## config.mk

```make
export PLATFORM = asap7
export DESIGN_NAME = mem_1r1w_masked_ctrl
export DESIGN_NICKNAME = d
export VERILOG_FILES = /design/src/rtl/mem_ctrl_pkg.sv /design/src/rtl/mem_resp_fifo2.sv /design/src/rtl/mem_1r1w_masked_ctrl.sv
export SDC_FILE = /design/constraint.sdc
export NUM_CORES = 1
export LEC_CHECK = 0
export BUFFER_PORTS_ARGS = -buffer_cell BUFx2_ASAP7_75t_R
export CAP_MARGIN = 20
export CORE_UTILIZATION = 35
export CORNER = BC
export CTS_CLUSTER_DIAMETER = 5
export CTS_CLUSTER_SIZE = 8
export DETAILED_ROUTE_END_ITERATION = 12
export GPL_TIMING_DRIVEN = 1
export PLACE_DENSITY = 0.61
export SETUP_SLACK_MARGIN = 50.0
export SLEW_MARGIN = 20
export SYNTH_ARGS = -nofsm -noshare
export SYNTH_HDL_FRONTEND = slang
export SYNTH_SLANG_ARGS = --single-unit
```

## constraint.sdc

```tcl
# times in ps, capacitances in fF
create_clock -name clock -period 224 [get_ports clock]
set_input_delay 11.2 -clock clock [delete_from_list [all_inputs] [get_ports clock]]
set_output_delay 11.2 -clock clock [all_outputs]
set_load 3 [all_outputs]
```

## src/rtl/mem_ctrl_pkg.sv

```systemverilog
// Shared sizing, FSM state type and address range helper for the masked
// 1R1W SRAM controller.
package mem_ctrl_pkg;

  localparam int DEPTH     = 48;
  localparam int WIDTH     = 64;
  localparam int MASK_GRAN = 8;
  localparam int ADDR_W    = $clog2(DEPTH);
  localparam int MASK_W    = WIDTH / MASK_GRAN;

  typedef enum logic {
    CLEAR,
    RUN
  } ctrl_state_e;

  function automatic logic addr_in_range(input logic [ADDR_W-1:0] addr);
    return 32'(addr) < 32'(DEPTH);
  endfunction

endpackage

```

## src/rtl/mem_resp_fifo2.sv

```systemverilog
// Two-entry valid/ready FIFO holding read responses until the consumer
// takes them; a simultaneous push and pop is allowed even when full.
module mem_resp_fifo2
  import mem_ctrl_pkg::*;
(
  input  logic             clock,
  input  logic             reset,
  input  logic             in_valid,
  output logic             in_ready,
  input  logic [WIDTH-1:0] in_data,
  output logic             out_valid,
  input  logic             out_ready,
  output logic [WIDTH-1:0] out_data,
  output logic [1:0]       count
);

  logic [WIDTH-1:0] slot [2];
  logic             wr_ptr;
  logic             rd_ptr;
  logic             push;
  logic             pop;

  assign out_valid = (count != 2'd0);
  assign in_ready  = (count != 2'd2) || out_ready;
  assign push      = in_valid && in_ready;
  assign pop       = out_valid && out_ready;
  assign out_data  = slot[rd_ptr];

  always_ff @(posedge clock or posedge reset) begin
    if (reset) begin
      wr_ptr <= 1'b0;
      rd_ptr <= 1'b0;
      count  <= 2'd0;
    end else begin
      if (push) wr_ptr <= ~wr_ptr;
      if (pop)  rd_ptr <= ~rd_ptr;
      unique case ({push, pop})
        2'b10:   count <= count + 2'd1;
        2'b01:   count <= count - 2'd1;
        default: count <= count;
      endcase
    end
  end

  // Payload storage needs no reset; occupancy is tracked by count alone.
  always_ff @(posedge clock) begin
    if (push) slot[wr_ptr] <= in_data;
  end

endmodule

```

## src/rtl/mem_1r1w_masked_ctrl.sv

```systemverilog
// Front-end controller for a byte-masked 1R1W SRAM: zero-fill after reset,
// round-robin write sharing, and a buffered, hazard-safe read port.
module mem_1r1w_masked_ctrl
  import mem_ctrl_pkg::*;
(
  input  logic              clock,
  input  logic              reset,
  output logic              init_done,
  input  logic              w0_valid,
  output logic              w0_ready,
  input  logic [ADDR_W-1:0] w0_addr,
  input  logic [WIDTH-1:0]  w0_data,
  input  logic [MASK_W-1:0] w0_mask,
  input  logic              w1_valid,
  output logic              w1_ready,
  input  logic [ADDR_W-1:0] w1_addr,
  input  logic [WIDTH-1:0]  w1_data,
  input  logic [MASK_W-1:0] w1_mask,
  input  logic              r_req_valid,
  output logic              r_req_ready,
  input  logic [ADDR_W-1:0] r_req_addr,
  output logic              r_resp_valid,
  input  logic              r_resp_ready,
  output logic [WIDTH-1:0]  r_resp_data,
  output logic              oob_err,
  output logic [ADDR_W-1:0] mem_W0_addr,
  output logic              mem_W0_en,
  output logic [WIDTH-1:0]  mem_W0_data,
  output logic [MASK_W-1:0] mem_W0_mask,
  output logic [ADDR_W-1:0] mem_R0_addr,
  output logic              mem_R0_en,
  input  logic [WIDTH-1:0]  mem_R0_data
);

  ctrl_state_e       state;
  ctrl_state_e       state_nxt;
  logic [ADDR_W-1:0] clear_cnt;
  logic              rr_ptr;
  logic              run;
  logic              grant0;
  logic              grant1;
  logic              wr_grant;
  logic [ADDR_W-1:0] wr_addr;
  logic              wr_in_range;
  logic              rd_in_range;
  logic              hazard;
  logic              r_accept;
  logic              inflight;
  logic              inflight_oob;
  logic              fifo_in_ready;
  logic [1:0]        fifo_count;
  logic              resp_pop;
  logic [1:0]        pending;
  logic [WIDTH-1:0]  fifo_in_data;

  always_ff @(posedge clock or posedge reset) begin
    if (reset) begin
      state     <= CLEAR;
      clear_cnt <= '0;
    end else begin
      state <= state_nxt;
      if (state == CLEAR) clear_cnt <= clear_cnt + 1'b1;
    end
  end

  always_comb begin
    state_nxt = state;
    if (state == CLEAR && clear_cnt == ADDR_W'(DEPTH - 1)) state_nxt = RUN;
  end

  assign run       = (state == RUN);
  assign init_done = run;

  // rr_ptr == 0 favours w0 on a tie; it flips to the loser after every grant.
  assign grant0   = run && w0_valid && (!w1_valid || !rr_ptr);
  assign grant1   = run && w1_valid && (!w0_valid ||  rr_ptr);
  assign wr_grant = grant0 || grant1;
  assign w0_ready = grant0;
  assign w1_ready = grant1;

  assign wr_addr     = grant1 ? w1_addr : w0_addr;
  assign wr_in_range = addr_in_range(wr_addr);
  assign rd_in_range = addr_in_range(r_req_addr);

  always_ff @(posedge clock or posedge reset) begin
    if (reset) begin
      rr_ptr <= 1'b0;
    end else if (grant0) begin
      rr_ptr <= 1'b1;
    end else if (grant1) begin
      rr_ptr <= 1'b0;
    end
  end

  // The clear sweep owns the write port; afterwards the granted requester does.
  always_comb begin
    mem_W0_en   = 1'b0;
    mem_W0_addr = '0;
    mem_W0_data = '0;
    mem_W0_mask = '0;
    if (state == CLEAR) begin
      mem_W0_en   = 1'b1;
      mem_W0_addr = clear_cnt;
      mem_W0_mask = '1;
    end else if (grant1) begin
      mem_W0_en   = wr_in_range;
      mem_W0_addr = w1_addr;
      mem_W0_data = w1_data;
      mem_W0_mask = w1_mask;
    end else if (grant0) begin
      mem_W0_en   = wr_in_range;
      mem_W0_addr = w0_addr;
      mem_W0_data = w0_data;
      mem_W0_mask = w0_mask;
    end
  end

  // Holding the read off while the same word is written makes it return new data.
  assign hazard   = wr_grant && wr_in_range && (wr_addr == r_req_addr);
  assign resp_pop = r_resp_valid && r_resp_ready;
  assign pending  = {1'b0, inflight} + fifo_count - {1'b0, resp_pop};

  assign r_req_ready = run && !hazard && fifo_in_ready && (pending < 2'd2);
  assign r_accept    = r_req_valid && r_req_ready;
  assign mem_R0_en   = r_accept && rd_in_range;
  assign mem_R0_addr = r_req_addr;

  always_ff @(posedge clock or posedge reset) begin
    if (reset) begin
      inflight     <= 1'b0;
      inflight_oob <= 1'b0;
      oob_err      <= 1'b0;
    end else begin
      inflight     <= r_accept;
      inflight_oob <= r_accept && !rd_in_range;
      if ((wr_grant && !wr_in_range) || (r_accept && !rd_in_range)) oob_err <= 1'b1;
    end
  end

  assign fifo_in_data = inflight_oob ? '0 : mem_R0_data;

  mem_resp_fifo2 u_resp_fifo (
    .clock     (clock),
    .reset     (reset),
    .in_valid  (inflight),
    .in_ready  (fifo_in_ready),
    .in_data   (fifo_in_data),
    .out_valid (r_resp_valid),
    .out_ready (r_resp_ready),
    .out_data  (r_resp_data),
    .count     (fifo_count)
  );

endmodule

```

Word level (Yosys, flattened, before mapping)
Memory sizes are Yosys's and may differ from the RTL's.
Cells that the tools add are included.
{"block": "word_totals", "register_bits": 15, "ramBits": 128, "wordCells": 75, "out_inout_bits": 156, "memories": 1, "in_bits": 232}
{"name": "u_resp_fifo.slot", "words": 2, "width": 64, "read_ports": 1, "rd_clocked_by_memory_dff": 0, "write_ports": 1, "line": "mem_resp_fifo2.sv:17", "text": "logic [WIDTH-1:0] slot [2];"}
{"block": "classes", "n_addsub": 5, "n_eq_ne": 5, "n_mux": 19, "magnitude_cmp": 3, "n_bitwise": 3, "reduce_logical": 30}
{"cell": "two-way mux 64 bit", "count": 4}
{"cell": "two-way mux 6 bit", "count": 4}
{"cell": "two-way mux 8 bit", "count": 3}
{"cell": "logical AND 1 bit", "count": 16}
{"cell": "less-than comparator 6 bit (second input constant)", "count": 2}
{"cell": "two-way mux 1 bit", "count": 7}
{"cell": "adder 6 x 1 -> 6 bit (second input constant)", "count": 1}
{"cell": "equality test 6 bit", "count": 1}
{"cell": "equality test 6 bit (second input constant)", "count": 1}
{"cell": "zero test 1 bit", "count": 6}
{"cell": "nonzero test 2 bit", "count": 3}
{"cell": "logical OR 1 bit", "count": 5}
{"cell": "one-hot mux 2 bit (2 select lines)", "count": 1}
{"cell": "inverter 1 bit", "count": 3}
{"cell": "adder 1 x 2 -> 2 bit", "count": 1}
{"cell": "adder 2 x 1 -> 2 bit (second input constant)", "count": 1}
{"cell": "equality test 2 x 1 -> 1 bit (second input constant)", "count": 1}
{"cell": "equality test 2 bit (second input constant)", "count": 1}
{"cell": "less-than comparator 2 bit (second input constant)", "count": 1}
{"cell": "!= test 2 bit (second input constant)", "count": 1}
{"cell": "subtractor 2 x 1 -> 2 bit", "count": 1}
{"cell": "subtractor 2 x 1 -> 2 bit (second input constant)", "count": 1}

Logic depth before layout (Yosys ltp)
Gate-level depths: netlist of run 1.
{"block": "logic_depth", "ltp_word": 14, "ltp_mapped": 8}

Hierarchy
A second synthesis of run 1 with hierarchy kept.
{"block": "hier_totals", "hier_cells": 1071, "hier_area_um2": 125.825}
{"module": "mem_resp_fifo2", "cells_per_inst": 656, "area_each_um2": 85.206, "instances": 1, "seq_area_each_um2": 38.841}
{"module": "mem_1r1w_masked_ctrl", "cells_per_inst": 415, "area_each_um2": 40.620, "instances": 1, "seq_area_each_um2": 4.170}

Worst setup path after synthesis of run 1
OpenSTA, ideal clock, no wires.
{"block": "synth_timing", "kind": "register -> output", "start": "register rr_ptr", "end": "output mem_R0_en", "path_stages_with_launch": 8, "arrival_time_ps": 212.8, "slack_ps": 0.0, "path_cell_list": "DFFASRHQNx1 > AND2x4 > OR3x2 > BUFx3 > OA211x2 > OAI21x1 > OA31x2 > OA211x2"}
{"block": "synth_via", "elab_chain_cells": 12}
{"element": "start, declared", "line": "mem_1r1w_masked_ctrl.sv:38", "text": "logic rr_ptr;"}
{"element": "start signal, assigned", "line": "mem_1r1w_masked_ctrl.sv:87", "text": "rr_ptr <= 1'b0;"}
{"element": "start signal, assigned", "line": "mem_1r1w_masked_ctrl.sv:89", "text": "rr_ptr <= 1'b1;"}
{"element": "start signal, assigned", "line": "mem_1r1w_masked_ctrl.sv:91", "text": "rr_ptr <= 1'b0;"}
{"element": "logical OR 1 bit or zero test 1 bit (tied branches)", "line": "mem_1r1w_masked_ctrl.sv:76, mem_1r1w_masked_ctrl.sv:75"}
{"element": "logical AND 1 bit or logical OR 1 bit (tied branches)", "line": "mem_1r1w_masked_ctrl.sv:76, mem_1r1w_masked_ctrl.sv:75"}
{"element": "two-way mux 6 bit or logical AND 1 bit (tied branches)", "line": "mem_1r1w_masked_ctrl.sv:81, mem_1r1w_masked_ctrl.sv:75"}
{"element": "less-than comparator 6 bit or logical OR 1 bit (tied branches)", "line": "mem_ctrl_pkg.sv:17, mem_1r1w_masked_ctrl.sv:77"}
{"element": "logical AND 1 bit", "line": "mem_1r1w_masked_ctrl.sv:119", "text": "assign hazard = wr_grant && wr_in_range && (wr_addr == r_req_addr);"}
{"element": "logical AND 1 bit (*)", "line": "mem_1r1w_masked_ctrl.sv:119"}
{"element": "zero test 1 bit (*)", "line": "mem_1r1w_masked_ctrl.sv:123", "text": "assign r_req_ready = run && !hazard && fifo_in_ready && (pending < 2'd2);"}
{"element": "logical AND 1 bit (*) (3 in a row)", "line": "mem_1r1w_masked_ctrl.sv:123"}
{"element": "via r_req_ready", "line": "mem_1r1w_masked_ctrl.sv:20", "text": "output logic r_req_ready,"}
{"element": "logical AND 1 bit (*)", "line": "mem_1r1w_masked_ctrl.sv:124", "text": "assign r_accept = r_req_valid && r_req_ready;"}
{"element": "logical AND 1 bit (*)", "line": "mem_1r1w_masked_ctrl.sv:125", "text": "assign mem_R0_en = r_accept && rd_in_range;"}
{"element": "end, declared", "line": "mem_1r1w_masked_ctrl.sv:31", "text": "output logic mem_R0_en,"}
Mark *: on every way through the listed nets, which the timed path passes. The rest lies on a longest branch.

Worst setup path in the final report of run 1
{"block": "layout_timing", "start": "register rr_ptr", "end": "output mem_R0_en"}
{"block": "layout_via", "elab_chain_cells": 12}
{"element": "logical OR 1 bit or zero test 1 bit (tied branches)", "line": "mem_1r1w_masked_ctrl.sv:76, mem_1r1w_masked_ctrl.sv:75"}
{"element": "logical AND 1 bit or logical OR 1 bit (tied branches)", "line": "mem_1r1w_masked_ctrl.sv:76, mem_1r1w_masked_ctrl.sv:75"}
{"element": "two-way mux 6 bit or logical AND 1 bit (tied branches)", "line": "mem_1r1w_masked_ctrl.sv:81, mem_1r1w_masked_ctrl.sv:75"}
{"element": "less-than comparator 6 bit or logical OR 1 bit (tied branches)", "line": "mem_ctrl_pkg.sv:17, mem_1r1w_masked_ctrl.sv:77"}
{"element": "logical AND 1 bit", "line": "mem_1r1w_masked_ctrl.sv:119"}
{"element": "logical AND 1 bit (*)", "line": "mem_1r1w_masked_ctrl.sv:119"}
{"element": "zero test 1 bit (*)", "line": "mem_1r1w_masked_ctrl.sv:123"}
{"element": "logical AND 1 bit (*) (3 in a row)", "line": "mem_1r1w_masked_ctrl.sv:123"}
{"element": "logical AND 1 bit (*)", "line": "mem_1r1w_masked_ctrl.sv:124"}
{"element": "logical AND 1 bit (*)", "line": "mem_1r1w_masked_ctrl.sv:125"}
Mark *: on every way between the ends. The rest lies on a longest branch, timed or not.

==> run metrics, run 1 <==
die area 424 um2; Cell Count, Final, Fillers Out around 1,900; chip height 20.6 um; Tot GR Track Use between 10% and 20%; crit path time final between 200 and 300 ps; area delta synth->final 71.0%; Slew @ Worst Pin 87.7 ps; switching share of power 29.4%; clock sink count about 140; WL/cell 2.29 um; status complete, but fails checks; Die Span X 20.6 um; total power 4.09 mW; ant diodes 0; VDD IR-drop max 0.00986 V; pre-CTS setup slack 3.82 ps; Power Density 19,700 nW/um2; Yosys reg bits 143; dpl cell area roughly 150 um2; Comb pwr share 43.1%; Worst Setup EP mem_R0_en; hold depth 6; CP Capture Type primary output; DRT iter0 DRCs 164; Mapped Area about 120 um2; slack of the critical path -65.5 ps; CTS H-Tree Depth 4; TritonCTS Buffers 17; max-cap viol count 0; gpl congestion 0.633; core area between 300 and 400 um2; Final Core Density 60.9%; failing checks negative setup slack; fin crit share 129%; CP required 213 ps; Root Buffer BUFx4; FF/Latch Area 43.0 um2; R2R Setup Slk 4 ps; r2r endpoint inflight; clock share of power between 30 and 40%; clock insertion delay at the later pin of the skew report 64 ps; final hold vios 0; sequential share of the synthesized area 35.5%; Seq pwr share 24.6%; Setup CP Type reg -> out; Leakage 156 nW; R2R depth 8; GR Overflow Total 0; Worst Setup Start Kind flop; Ys Warns 1; placed cells 1,540; net load switching power 1.20 mW; worst setup path start rr_ptr; Hold Path Class in -> reg; Post-DRT Antenna Nets 0; commonest non-fill, non-tap cell in the layout BUFx2; Final Setup Violations 94; Fmax around 3500 MHz; proportion of layout cells with a drive suffix above 1 between 60% and 70%; # IOs 388; RR Startpoint rr_ptr; crit path DAT 278 ps; DRC 0; RSZ-0062 raised after global routing yes; IO buf count a little under 400; # rows slightly below 70; mean number of vias per cell 6.41; Slew Limit Fails 0; CTS clk-pin slew, worst paths roughly 13 ps; final net count just under 2,000; largest net degree at the start of global routing 65; drt total wl approximately 4300 um; area of the multi-input gates 74.9 um2; Clock Skew roughly 5.3 ps; CTS tree built; largest fanout on the critical path 8; syn_area_per_cell 0.116 um2; most frequent cells in the layout BUFx2, AO21x1, AND2x2; vias in the first global route 11,600; first-pass GRT wire length 6070 um; Int Power 2.89 mW; Detailed Place HPWL roughly 2600 um; Max Root-Sink Buffers 2; DR vias roughly 12,000; Distinct cells, synth 33; Starting Density 35.6%; Mapped Cells ~1,000; Slew HR 72.6%; Detailed Routing Iterations Pass 1 4; fillcell total 1,611; cell area after layout 207 um2
[worst min-delay path by stage]
stage	from	to
detailed placement	r_req_valid	inflight
finish	r_resp_ready	u_resp_fifo.count[0]
floorplan	r_req_addr[5]	inflight_oob
global route	r_resp_ready	u_resp_fifo.count[0]
global placement	r_req_valid	inflight
CTS	r_req_valid	inflight
[flip-flops by register name, summed over array words and instances, names as in the netlist]
register	cells
u_resp_fifo.count	2
clear_cnt	6
inflight	1
u_resp_fifo.wr_ptr	1
u_resp_fifo.slot	128
init_done	1
oob_err	1
u_resp_fifo.rd_ptr	1
rr_ptr	1
inflight_oob	1
[critical path, cell delays in order, from the launching register on]
cell	delay [ps]
DFFASRHQNx1	45
AND2x4	18
OR3x2	21
INVx4	13
OR4x1	27
OA211x2	28
OA31x2	18
OA211x2	27
BUFx6f	14
[cells by family (layout without fill, tap and decap cells)]
| logic type | count (synthesis) | after routing | share of synthesized area (%) |
|---|---|---|---|
| DFF | 143 | 143 | 35.5 |
| AOI/OAI and AO/OA | 295 | 295 | 23.5 |
| buffers and inverters | 170 | 843 | 8.27 |
| xor gates and xnor gates | 11 | 11 | 1.46 |
| and+or+nand+nor | 428 | 432 | 31.2 |
| other | 1 | 15 | 0.0361 |
[stage by stage]
| step | hold WS, ps | TNS [ps] |
|---|---|---|
| 3_3_place_gp | 29.7 | 0 |
| 5_1_grt | 1.41 | -5445 |
| 2_1_floorplan | 11.5 | 0 |
| 6_report | 4.45 | -4458 |
| 3_5_place_dp | 29.5 | 0 |
| 4_1_cts | 0.0565 | -4119 |
[power groups by stage]
stage          Sequential [mW]  Clock [mW]  Combinational [mW]
4_1_cts                   1.01        1.33                1.63
5_1_grt                   1.01        1.36                1.81
2_1_floorplan             1.03           0               0.727
3_3_place_gp              1.03           0                1.01
3_5_place_dp              1.03           0                1.01
6_report                  1.01        1.32                1.76
[cell type report]
| cell class | count | share of cell area [%] |
|---|---|---|
| Clock buffer | 28 | 3.34 |
| Clock inverter | 4 | 0.275 |
| Inverter | 86 | 1.86 |
| Multi-Input combinational cell | 738 | 36.2 |
| Sequential cell | 143 | 20.8 |
| Tap cell | 136 | 1.92 |
| Tie cell | 15 | 0.317 |
| Timing Repair Buffer | 725 | 35.3 |
[routing by layer]
layer	up-vias	wire length (um)	track usage [%]	share of wire, %
M6	0	0	0	0
M7	-	0	0	0
M5	2	224	4.41	5.2
M2	6279	1380	21.0	32
M4	200	558	6.91	13
M1	4710	-	-	-
M3	833	2130	23.1	50
[cell usage after synthesis]
| master | number | area (um2) |
|---|---|---|
| AO222x2 | 2 | 0.350 |
| OA31x2 | 2 | 0.437 |
| DFFHQNx1 | 128 | 37.3 |
| INVx1 | 84 | 3.67 |
| XNOR2x2 | 9 | 1.44 |
| AO21x1 | 198 | 17.3 |
| OR2x2 | 3 | 0.262 |
| AND2x2 | 194 | 17.0 |
| NAND2x1 | 71 | 6.21 |
| TIEHIx1 | 1 | 0.0437 |
| OAI21x1 | 2 | 0.233 |
| XOR2x2 | 2 | 0.321 |
| AND3x1 | 6 | 0.525 |
| BUFx3 | 1 | 0.0875 |
| OR3x1 | 6 | 0.525 |
| BUFx2 | 82 | 5.98 |
| BUFx6f | 1 | 0.146 |
| DFFASRHQNx1 | 15 | 5.69 |
| OA21x2 | 68 | 6.94 |
| AO221x1 | 9 | 1.31 |
| OR3x2 | 1 | 0.102 |
| NOR2x1 | 133 | 11.6 |
| OR5x1 | 2 | 0.233 |
| AND2x4 | 1 | 0.146 |
| AND4x1 | 5 | 0.510 |
| OA211x2 | 6 | 0.700 |
| OR4x1 | 5 | 0.510 |
| INVx2 | 1 | 0.0583 |
| NOR3x1 | 1 | 0.160 |
| AO31x2 | 2 | 0.467 |
| AO32x1 | 4 | 0.467 |
| AOI21x1 | 2 | 0.233 |
| INVx3 | 1 | 0.0729 |
[timing repair]
action | in CTS | in global routing
setup buffers | 23 | 21
pin swaps | 58 | 14
setup endpoints to repair | 271 | 283
hold endpoints to repair | 150 | 3
gates cloned | 26 | 18
resized for setup | 333 | 139
hold buffers | 212 | 3
Note: power is estimated with default switching activity, not from simulation.
==> run 2, diff against run 1 <==
BUFFER_PORTS_ARGS = -buffer_cell BUFx4_ASAP7_75t_R   (was -buffer_cell BUFx2_ASAP7_75t_R)
==> run 2 against run 1 <==
  * The flow still finishes with violations (negative setup slack)
  * Critical path depth is 1 lower
  * Largest power group unchanged
  * Combinational power fell by 2%
  * Clock skew fell by 1.4 ps
  * Sequential share of layout area is 0.38 points lower
==> run metrics, run 2 (synthesized netlist as in run 1, its figures left out) <==
fin crit share 132% (+2.6 points); Power Density 18,700 nW/um2 (-5.1%); largest net degree at the start of global routing 65 (unchanged); crit-path max cell delay 46 ps (about the same); VDD IR-drop max 0.00785 V (-20%); Clock Skew 3.95 ps (-1.40 ps); most frequent cells in the layout BUFx4, AO21x1, AND2x2; commonest non-fill, non-tap cell in the layout BUFx4; area delta synth->final 74.2%; dpl cell area 163 um2 (+6.9%); TritonCTS Buffers 17 (unchanged); status complete, but fails checks; setup TNS -4652 ps (-194 ps); Largest regs u_resp_fifo.slot x128, clear_cnt x6, u_resp_fifo.count x2; WL/cell 2.26 um (-1.4%); final hold vios 0 (unchanged); clock insertion delay at the later pin of the skew report 63 ps (about the same); GR Overflow Total 0 (unchanged); first-pass GRT wire length 5830 um (-4.0%); die area 424 um2 (unchanged); fillcell total 1,716 (+6.5%); Die Span X 20.6 um (unchanged); Leakage 162 nW (+4.3%); Slew @ Worst Pin 175 ps (+87.6 ps); vias in the first global route 11,100 (-4.8%); Slew Limit Fails 0 (unchanged); Post-DRT Antenna Nets 0 (unchanged); max FFs per register 128 (unchanged); DR vias 11,600 (-3.7%); Worst Setup Start Kind flop; Tot GR Track Use 10.9% (-0.44 points); IO buf count 387 (unchanged); final net count 1,910 (-2.5%); failing checks negative setup slack; crit path time final 295 ps (+5.72 ps); Root Buffer BUFx4; mean number of vias per cell 6.34 (-1.2%); R2R Setup Slk 7 ps (+3 ps); total power 3.95 mW (-3.3%); Starting Density 35.6% (unchanged); Fmax 3390 MHz (-1.9%); # IOs 388 (unchanged); CTS tree built; clock sink count 143 (unchanged); gpl congestion 0.609 (-3.8%); crit path DAT 284 ps (+6 ps); drt total wl 4120 um (-4.0%); Detailed Place HPWL 2730 um (+3.4%); CTS H-Tree Depth 4 (unchanged); Cell Count, Final, Fillers Out 1,827 (-2.6%); CTS clk-pin slew, worst paths 14 ps (about the same); DRC 0 (unchanged); chip height 20.6 um (unchanged); Slew HR 45.2% (-27 points); Biggest register u_resp_fifo.slot; Setup CP Type reg -> out; Max Root-Sink Buffers 2 (unchanged); Detailed Routing Iterations Pass 1 4 (unchanged); Final Core Density 62.0% (+1.1 points); slack of the critical path -71.2 ps (-5.72 ps); cell area after layout 211 um2 (+1.9%); critical path's slowest cell DFFASRHQNx1; core area 340 um2 (unchanged); worst-path cell chain AND2x4 -> OR3x2 -> BUFx3 -> BUFx12f -> AO21x1 -> AND2x2 -> BUFx4; largest fanout on the critical path 46 (+38); WHS 2.28 ps (-2.17 ps); Final Setup Violations 83 (-12%); DRT iter0 DRCs 164 (unchanged); CP required 213 ps (about the same); # rows 68 (unchanged); CP Capture Type primary output; proportion of layout cells with a drive suffix above 1 65.5% (-0.61 points); placed cells 1,538 (-0.13%); pre-CTS setup slack -12.0 ps (-15.8 ps); RSZ-0062 raised after global routing yes; max-cap viol count 0 (unchanged); Hold Path Class in -> reg; ant diodes 0 (unchanged)
## run 2: where the power goes
| part | leakage (nW) | internal (mW) | switching [mW] |
|---|---|---|---|
| Combinational | 137 | 0.997 | 0.724 |
| Sequential | 18.9 | 0.974 | 0.0295 |
| Clock | 6.48 | 0.811 | 0.417 |
| Total | 162 | 2.78 | 1.17 |
## run 2: worst paths after layout
kind                                         from                       to  cells past startpoint
max                                        rr_ptr          mem_W0_data[30]                      7
min                               mem_R0_data[12]  u_resp_fifo.slot[1][12]                      5
max reg2reg                                rr_ptr                 inflight                      8
min reg2reg                u_resp_fifo.slot[1][2]   u_resp_fifo.slot[1][2]                      2
max in group asynchronous                   reset     u_resp_fifo.count[0]                      7
min in group asynchronous                   reset             clear_cnt[3]                      6
## run 2: final cells by class
class / count / area [um2] / share of cell area, %
Clock buffer: 26 / 6.21 / 2.94
Clock inverter: 6 / 0.744 / 0.353
Inverter: 86 / 3.85 / 1.82
Multi-Input combinational cell: 739 / 76.3 / 36.2
Sequential cell: 143 / 43.0 / 20.4
Tap cell: 136 / 3.97 / 1.88
Tie cell: 15 / 0.656 / 0.311
Timing Repair Buffer: 676 / 76.2 / 36.1
## run 2: critical path, delay by kind of cell (launching register included)
family,cells,cell delay [ps]
AO/OA/AOI/OAI,1,27
buffers and inverters,3,57
flip-flops,1,46
AND/OR/NAND/NOR,3,67
## run 2: repair_timing
| action | in CTS | in global routing |
|---|---|---|
| hold buffers | 150 | 11 |
| hold endpoints to repair | 150 | 16 |
| pin swaps | 54 | 50 |
| setup buffers | 23 | 32 |
| gates resized for setup | 378 | 144 |
| gates cloned | 19 | 22 |
| endpoints found under the setup margin | 271 | 270 |
## run 2: metal layers
metal	wire, um	global-route usage (%)	vias to the layer above	part of all wire (%)
M1	-	-	4616	-
M2	1360	20.3	6026	33
M3	1910	20.3	761	46
M4	604	8.19	174	15
M5	250	4.99	0	6.1
M6	0	0	0	0
M7	0	0	-	0
==> run 3, diff against run 2 <==
MAX_ROUTING_LAYER = M5   (was default)
==> run 3 against run 2 <==
  * The run still ends with negative setup slack unresolved
  * Final cell count rose by 0.16%
  * Total power about the same
  * First-iteration DRC count grew 2.4%
==> run metrics, run 3 (synthesized netlist as in run 1, its figures left out) <==
clock sink count 143 (unchanged); DRC 0 (unchanged); Largest regs u_resp_fifo.slot x128, clear_cnt x6, u_resp_fifo.count x2; Hold Path Class in -> reg; CTS tree built; R2R Setup Slk 15 ps (+7 ps); GR Util M3 21.6% (+1.3 points); Fmax 3430 MHz (+1.2%); CTS clk-pin slew, worst paths 12 ps (-2 ps); Biggest register u_resp_fifo.slot; RSZ-0062 raised after global routing yes; largest fanout on the critical path 5 (-89%); status complete, but fails checks; cell area after layout 220 um2 (+4.1%); proportion of layout cells with a drive suffix above 1 68.7% (+3.2 points); Final Core Density 64.6% (+2.6 points); ant diodes 0 (unchanged); chip height 20.6 um (unchanged); Slew HR 47.2% (+2.0 points); final hold vios 0 (unchanged); WHS 2.57 ps (+0.294 ps); # IOs 388 (unchanged); # rows 68 (unchanged); Leakage 174 nW (+6.9%); DR vias 11,700 (+1.1%); slack of the critical path -67.8 ps (+3.49 ps); failing checks negative setup slack; CTS H-Tree Depth 4 (unchanged); area delta synth->final 81.4%; M4 wire length 605 um (+0.17%); VDD IR-drop max 0.00702 V (-11%); commonest non-fill, non-tap cell in the layout BUFx4; Slew Limit Fails 0 (unchanged); fin crit share 130% (-1.6 points); WL/cell 2.34 um (+3.7%); most frequent cells in the layout BUFx4, AO21x1, BUFx6f; final net count 1,913 (+0.16%); GR Overflow Total 0 (unchanged); hold depth 4 (-1); IO buf count 387 (unchanged); max FFs per register 128 (unchanged); max-cap viol count 0 (unchanged); M4 Track Usage GR 7.21% (-0.97 points); crit path time final 292 ps (-3.49 ps); Min-Delay Endpoint u_resp_fifo.rd_ptr; RR Startpoint rr_ptr; Clock Skew 3.55 ps (-0.394 ps); Detailed Routing Iterations Pass 1 4 (unchanged); grt M2 use 21.3% (+1.0 points); TritonCTS Buffers 17 (unchanged); clock insertion delay at the later pin of the skew report 62 ps (about the same); Worst Setup Start Kind flop; dpl cell area 163 um2 (about the same); M2 wire length 1370 um (+0.81%); drt total wl 4280 um (+3.9%); Root Buffer BUFx4; fillcell total 1,663 (-3.1%); Power Density 18,000 nW/um2 (-3.9%); hold_sp r_resp_ready; mean number of vias per cell 6.40 (+0.96%); R2R depth 7 (-1); Starting Density 35.6% (unchanged); Setup CP Type reg -> out; die area 424 um2 (unchanged); DRT iter0 DRCs 168 (+2.4%); largest net degree at the start of global routing 65 (unchanged); CP required 213 ps (about the same); crit-path max cell delay 53 ps (+7 ps); worst-path cell chain BUFx3 -> OR4x1 -> OA211x2 -> OR5x1 -> OA31x2 -> OA211x2 -> BUFx6f; first-pass GRT wire length 5910 um (+1.4%); Crit path max-delay family compound AO/OA/AOI/OAI gates; core area 340 um2 (unchanged); CP Buf/Inv Count 2 (-1); Max Root-Sink Buffers 2 (unchanged); Slew @ Worst Pin 169 ps (-6.42 ps); CP Capture Type primary output; Die Span X 20.6 um (unchanged); Tot GR Track Use 14.3% (+3.5 points); crit path DAT 281 ps (-3 ps); critical path's slowest cell DFFASRHQNx1; Final Setup Violations 84 (+1.2%); Post-DRT Antenna Nets 0 (unchanged); Crit path top cell by count OA211x2; pre-CTS setup slack -13.7 ps (-1.71 ps); M3 routed WL 2120 um (+11%); vias in the first global route 11,000 (-0.24%); most crowded layer after global routing M3; Detailed Place HPWL 2740 um (+0.21%); r2r endpoint inflight; gpl congestion 0.684 (+12%)
## run 3: final cells by class
cell class / count / area (um2) / share of cell area (%)
timing repair buffer: 679 / 81.6 / 37.2
clock buffer: 28 / 5.60 / 2.55
tap: 136 / 3.97 / 1.81
timing repair inverter: 1 / 0.146 / 0.0664
tie: 15 / 0.656 / 0.299
clock inverter: 4 / 0.335 / 0.153
inverter: 86 / 3.88 / 1.77
sequential: 143 / 43.0 / 19.6
multi-input combinational: 738 / 80.4 / 36.6
## run 3: power breakdown
group / total [mW] / switching (mW) / internal, mW
registers: 1.01 / 0.0366 / 0.974
logic: 1.85 / 0.764 / 1.08
clock network: 1.10 / 0.400 / 0.698
## run 3: routing by layer
metal | vias to the layer above | share of wire [%]
M4 | 184 | 14
M6 | 0 | 0
M3 | 791 | 49
M1 | 4620 | -
M2 | 6112 | 32
M5 | 0 | 4.5
M7 | - | 0
## run 3: repair_timing
action	CTS	global route
cloned	21	36
pin swaps	68	104
hold buffers	149	1
setup buffers	30	22
hold endpoints to repair	150	1
setup endpoints to repair	271	275
resized for setup	362	354
## run 3: metrics by stage
stage          TNS (ps)  power [mW]  instances
2_1_floorplan         0        1.75       1062
3_3_place_gp      -50.7        2.16       1539
3_5_place_dp       -134        2.16       1539
4_1_cts           -4320        3.73       1771
5_1_grt           -5138        4.05       1830
6_report          -4468        3.95       1830
## run 3: how the worst max path moves through the flow
| stage | startpoint | end | slack (ps) | depth (start not counted) |
|---|---|---|---|---|
| final | init_done | mem_R0_en | -68 | 7 |
| after global routing | rr_ptr | mem_R0_en | -74 | 9 |
| after CTS | rr_ptr | mem_R0_en | -67 | 7 |
| after detailed placement | init_done | mem_R0_en | -14 | 7 |
| after global placement | init_done | mem_R0_en | -13 | 7 |
| after floorplan | rr_ptr | mem_R0_en | 2 | 6 |
## run 3: worst min-delay path, cell delays in order
cell and delay, ps:
BUFx4 17, BUFx2 15, AND2x2 14, XNOR2x2 17
